## src/rtl/buffer_drain_axis_pkg.sv

```systemverilog
// Shared definitions for the buffer drain stage.
//   DW_DEFAULT / BURST_DEFAULT / DEPTH_DEFAULT : default data width, burst
//   length and FIFO depth.
//   KEEP_ALL    : all-ones byte-keep for the default data width.
//   level_width : bits needed to hold an occupancy of 0..depth inclusive.
package buffer_drain_axis_pkg;

  localparam int unsigned DW_DEFAULT    = 64;
  localparam int unsigned BURST_DEFAULT = 16;
  localparam int unsigned DEPTH_DEFAULT = 32;

  localparam logic [DW_DEFAULT/8-1:0] KEEP_ALL = '1;

  function automatic int unsigned level_width(input int unsigned depth);
    return $clog2(depth) + 1;
  endfunction

endpackage

```

## src/rtl/buffer_drain_axis_sync_fifo.sv

```systemverilog
// Synchronous first-word-fall-through FIFO with a registered head output.
//   clk, rst : clock and synchronous active-high reset
//   wr_en    : write request, ignored while full
//   wr_data  : write word
//   rd_en    : read request, ignored while empty
//   rd_data  : current head word (valid while !empty)
//   level    : occupancy 0..DEPTH
//   full     : level == DEPTH
//   empty    : level == 0
module sync_fifo
  import buffer_drain_axis_pkg::*;
#(
  parameter int unsigned DW    = DW_DEFAULT,
  parameter int unsigned DEPTH = DEPTH_DEFAULT
) (
  input  logic                     clk,
  input  logic                     rst,
  input  logic                     wr_en,
  input  logic [DW-1:0]            wr_data,
  input  logic                     rd_en,
  output logic [DW-1:0]            rd_data,
  output logic [$clog2(DEPTH):0]   level,
  output logic                     full,
  output logic                     empty
);

  localparam int unsigned AW = $clog2(DEPTH);
  localparam int unsigned LW = level_width(DEPTH);

  logic [DW-1:0] mem [DEPTH];
  logic [AW:0]   wr_ptr;
  logic [AW:0]   rd_ptr;
  logic [AW:0]   rd_ptr_next;
  logic          do_wr;
  logic          do_rd;
  logic          drains_to_zero;

  assign level = wr_ptr - rd_ptr;
  assign full  = (level == LW'(DEPTH));
  assign empty = (level == '0);
  assign do_wr = wr_en && !full;
  assign do_rd = rd_en && !empty;

  always_comb begin
    rd_ptr_next    = rd_ptr + {{AW{1'b0}}, do_rd};
    // Nothing older than the incoming word remains after this edge.
    drains_to_zero = (level == {{AW{1'b0}}, do_rd});
  end

  always_ff @(posedge clk) begin
    if (do_wr) begin
      mem[wr_ptr[AW-1:0]] <= wr_data;
    end
  end

  // The head register is reloaded every edge from the next read slot; when
  // the FIFO would otherwise run dry, the word being written bypasses memory
  // so a push and a pop at level 1 keep the output continuously valid.
  always_ff @(posedge clk) begin
    if (rst) begin
      wr_ptr  <= '0;
      rd_ptr  <= '0;
      rd_data <= '0;
    end else begin
      if (do_wr) begin
        wr_ptr <= wr_ptr + 1'b1;
      end
      rd_ptr <= rd_ptr_next;
      if (drains_to_zero) begin
        if (do_wr) begin
          rd_data <= wr_data;
        end
      end else begin
        rd_data <= mem[rd_ptr_next[AW-1:0]];
      end
    end
  end

endmodule

```

## src/rtl/buffer_drain_axis.sv

```systemverilog
// Drain stage: absorbs fixed-length bursts (no per-beat backpressure) into a
// FIFO and re-emits them as an AXI4-Stream master with tlast every BURST_g
// beats.
//   clk_i, rst_i      : clock, synchronous active-high reset
//   push_valid_i/data : upstream word, dropped if the FIFO is full
//   space_o           : room for one complete burst
//   m_axis_*          : AXI4-Stream master (tkeep constant all-ones)
//   level_o           : FIFO occupancy
//   overflow_o        : sticky, a push arrived while full
//   bursts_out_o      : completed output bursts, wraps mod 2^16
module buffer_drain_axis
  import buffer_drain_axis_pkg::*;
#(
  parameter int unsigned DW_g    = DW_DEFAULT,
  parameter int unsigned BURST_g = BURST_DEFAULT,
  parameter int unsigned DEPTH_g = DEPTH_DEFAULT
) (
  input  logic                       clk_i,
  input  logic                       rst_i,
  input  logic                       push_valid_i,
  input  logic [DW_g-1:0]            push_data_i,
  output logic                       space_o,
  output logic                       m_axis_tvalid_o,
  input  logic                       m_axis_tready_i,
  output logic [DW_g-1:0]            m_axis_tdata_o,
  output logic [DW_g/8-1:0]          m_axis_tkeep_o,
  output logic                       m_axis_tlast_o,
  output logic [$clog2(DEPTH_g):0]   level_o,
  output logic                       overflow_o,
  output logic [15:0]                bursts_out_o
);

  localparam int unsigned BW = (BURST_g > 1) ? $clog2(BURST_g) : 1;
  localparam int unsigned LW = level_width(DEPTH_g);

  logic [LW-1:0] level;
  logic          full;
  logic          empty;
  logic          pop;
  logic          beat_last;
  logic [BW-1:0] beat;

  sync_fifo #(
    .DW    (DW_g),
    .DEPTH (DEPTH_g)
  ) u_fifo (
    .clk     (clk_i),
    .rst     (rst_i),
    .wr_en   (push_valid_i),
    .wr_data (push_data_i),
    .rd_en   (m_axis_tready_i),
    .rd_data (m_axis_tdata_o),
    .level   (level),
    .full    (full),
    .empty   (empty)
  );

  assign m_axis_tvalid_o = !empty;
  assign m_axis_tkeep_o  = '1;
  assign pop             = m_axis_tvalid_o && m_axis_tready_i;
  assign beat_last       = (beat == BW'(BURST_g - 1));
  assign m_axis_tlast_o  = m_axis_tvalid_o && beat_last;
  assign level_o         = level;
  assign space_o         = (level <= LW'(DEPTH_g - BURST_g));

  always_ff @(posedge clk_i) begin
    if (rst_i) begin
      beat         <= '0;
      overflow_o   <= 1'b0;
      bursts_out_o <= '0;
    end else begin
      // Fullness is judged before any same-cycle pop frees a slot.
      if (push_valid_i && full) begin
        overflow_o <= 1'b1;
      end
      if (pop) begin
        if (beat_last) begin
          beat         <= '0;
          bursts_out_o <= bursts_out_o + 16'd1;
        end else begin
          beat <= beat + 1'b1;
        end
      end
    end
  end

endmodule

```

## config.mk

```make
export PLATFORM = asap7
export DESIGN_NAME = buffer_drain_axis
export DESIGN_NICKNAME = d
export VERILOG_FILES = /design/src/rtl/buffer_drain_axis_pkg.sv /design/src/rtl/buffer_drain_axis_sync_fifo.sv /design/src/rtl/buffer_drain_axis.sv
export SDC_FILE = /design/constraint.sdc
export NUM_CORES = 2
export LEC_CHECK = 0
export ABC_AREA = 1
export BUFFER_PORTS_ARGS = -buffer_cell BUFx4_ASAP7_75t_R
export CAP_MARGIN = 10
export CORE_UTILIZATION = 60
export CORNER = BC
export CTS_BUF_LIST = BUFx2_ASAP7_75t_R BUFx4_ASAP7_75t_R BUFx8_ASAP7_75t_R
export DETAILED_ROUTE_END_ITERATION = 16
export PLACE_DENSITY_LB_ADDON = 0.1
export SLEW_MARGIN = 20
export SYNTH_ARGS = -nofsm -noshare
export SYNTH_HDL_FRONTEND = slang
export SYNTH_SLANG_ARGS = --single-unit
```

## constraint.sdc

```tcl
# times in ps, capacitances in fF
create_clock -name clk_i -period 650 [get_ports clk_i]
set_input_delay 130 -clock clk_i [delete_from_list [all_inputs] [get_ports clk_i]]
set_output_delay 130 -clock clk_i [all_outputs]
set_load 5 [all_outputs]
```

==> impl_metrics.tcl <==
set metrics [dict create \
    outcome "finished clean" \
    num_vias 109000 \
    crit_start "u_fifo.rd_ptr[0]" \
    setup_viol 0 \
    htree_levels 4 \
    tns_ps 0 \
    drv_cap 0 \
    cts_tree "built" \
    syn_avg_cell_area_um2 0.129 \
    grt_pass1_wl_mm 58.9 \
    crit_type "flop to flop" \
    cts_resized 0 \
    rsz0062_at_grt "no" \
    ios 166 \
    cts_setup_buffers 0 \
    avgViaCountPerCell 9.06 \
    grt_pass1_vias 95300 \
    power_uw 15500 \
    clk_latency_ps 93 \
    crit_slowest_cell "DFFHQNx1" \
    fmax_ghz 1.83 \
    worstPathArrival_ps 625 \
    worst_r2r_startpoint "u_fifo.rd_ptr[0]" \
    period_minus_slack_ps 547 \
    antenna_left 0 \
    clock-skew-final_ps 9.77 \
    tightest_slew_ps 274 \
    synthCells 11700 \
    p_int_uw 10400 \
    post-dp-hpwl_mm 24.7 \
    p_sw_frac 0.331 \
    final_cells 12100 \
    end_kind "flop" \
    clkPwrFrac 0.269 \
    power_switching_uw 5120 \
    power.share.sequential 0.396 \
    wl_mm 40.9 \
    die_y_um 52.2 \
    fin_crit_sh 0.842 \
    crit_fanout 47 \
    path_clk_slew_ps 12 \
    top_layer "M7" \
    hold_viol 0 \
    whs_ps 36.4 \
    wl_m4_mm 5.61 \
    finalMaxSlewViolations 0 \
    peakVddDrop_mv 3.42 \
    ys_seq_elements 2145 \
    power_frac_comb 0.335 \
    antenna_cells 0 \
    syn_area_um2 1510 \
    ys_seq_area_frac 0.414 \
    critPathMaxStageDelay_ps 67 \
    chipWidth_um 52.2 \
    start_util 0.603 \
    p_per_area_nw_per_um2 9910 \
    synthMostInstantiatedCell "AO21x1" \
    slew_headroom 0.144 \
    synth_top_area_frac 0.414 \
    clock_tree.root_cell "BUFx8" \
    ys_warn_count 1 \
    die_area_um2 2720 \
    place_inst 11600 \
    fp-row-count 185 \
    firstDrtPassIters 5 \
    path_buf_inv 2 \
    netlist_top_cells_area "DFFHQNx1, AO21x1, NOR2x1, BUFx2, AOI21x1" \
    cts_hold_buf 0 \
    min_from "bursts_out_o[2]" \
    cp_cell_sequence "NOR2x1 > FAx1 > NAND2x1 > AOI21x1 > XOR2x2 > AOI21x1 > AOI21x1 > NAND3x1 > XOR2x2 > INVx6 > BUFx6f > AO21x1 > OAI21x1 > NAND2x1 > AOI21x1" \
    cp_common_cell "AOI21x1" \
    drt_iter0_drc 2493 \
    overflow 0 \
    routedLengthm2_mm 14.7 \
    worstHoldPathType "flop to flop" \
    synth_cell_types 32 \
    leakage_uw 0.959 \
    dr_wl_m3_mm 19.6 \
    required_ps 728 \
    wl_per_cell_um 3.39 \
    drc 0 \
    synth_common_cells "AO21x1, NOR2x1, DFFHQNx1" \
    numCtsBuffers 238 \
    numClockSinks 2145 \
    gp_congestion 0.590 \
    track_usage 0.174 \
    synth_top_area_cell "DFFHQNx1" \
    synth_ff_type "DFFHQNx1" \
    path_delay_family "compound AO/OA/AOI/OAI gates" \
    port-buffer-count 157 \
    drive_gt1_frac 0.116 \
    final_nets 11400 \
    postSynth.asyncResetShare 0 \
    grt_max_degree 72 \
    startpoint_type "flop" \
    syn2layout_area_growth_pct 3.44 \
    clockBufferDepth 3 \
    core_um2 2500 \
]
==> stage by stage <==
step                cell area (um^2)  utilization  worst slack [ps]
floorplan                       1510            -               266
global route                    1560        0.624               101
detailed placement              1500        0.599               122
finish                          1560        0.624               103
global placement                1500        0.599               139
CTS                             1560        0.624               119
==> power groups by stage <==
stage                     logic [uW]  registers (uW)  clock network (uW)
after global placement          5070            6290                   0
after global routing            5350            6150                4310
final                           5190            6130                4160
after CTS                       5100            6130                4140
after detailed placement        5090            6290                   0
after floorplan                 4370            6220                   0
==> cell families (layout without fill, tap and decap cells) <==
group           after synthesis  count (layout)  synth area share
simple gates               3156            3156             0.186
fa+ha+maj                     1               1          0.000135
buf+inv                    1369            1160            0.0658
compound gates             5024            5024             0.332
other cells                   1               8         0.0000290
flops                      2145            2145             0.414
xor+xnor                     16              16           0.00170
==> per-layer routing <==
layer  up-vias  global-route usage
M1       39000                   -
M2       61000               0.422
M3        8482               0.354
M4         754              0.0447
M5           6              0.0298
M6           2                   0
M7           -            0.000101
==> final timing paths <==
kind / cells after the start / slack, ps / end
setup / recovery: 15 / 103 / u_fifo.rd_data[29]
hold / removal: 1 / 36 / bursts_out_o[2]
setup reg to reg: 15 / 103 / u_fifo.rd_data[29]
hold reg to reg: 1 / 36 / bursts_out_o[2]
==> layout make-up <==
cell class                 count  area, um^2
multi-input combinational   8197         787
sequential                  2145         625
inverter                     115        5.23
fill                       12700         941
clock buffer                 389        60.3
tap                          557        16.2
timing repair buffer         620        64.6
clock inverter                36        2.30
tie                            8       0.350
==> flip-flops by register name (all words and copies together), names as in the netlist <==
register	flops
beat	4
bursts_out_o	16
overflow_o	1
u_fifo.mem	2048
u_fifo.rd_data	64
u_fifo.rd_ptr	6
u_fifo.wr_ptr	6
==> layout by cell type (no fill, tap or decap), drive strengths merged <==
cell	synthesis	final
NOR3	5	5
AOI21	577	577
AO221	62	62
OAI21	444	444
AND2	15	15
FA	1	1
XOR2	11	11
BUF	1254	1009
INV	115	151
OR4	5	5
AO21	3448	3448
TIEHI	1	8
NAND2	303	303
AOI211	279	279
NAND3	61	61
NOR2	2454	2454
AND5	1	1
OA211	15	15
DFFHQN	2145	2145
XNOR2	5	5
OA21	198	198
OAI22	1	1
AND3	312	312
No activity file was read; power rests on OpenSTA's default activity.
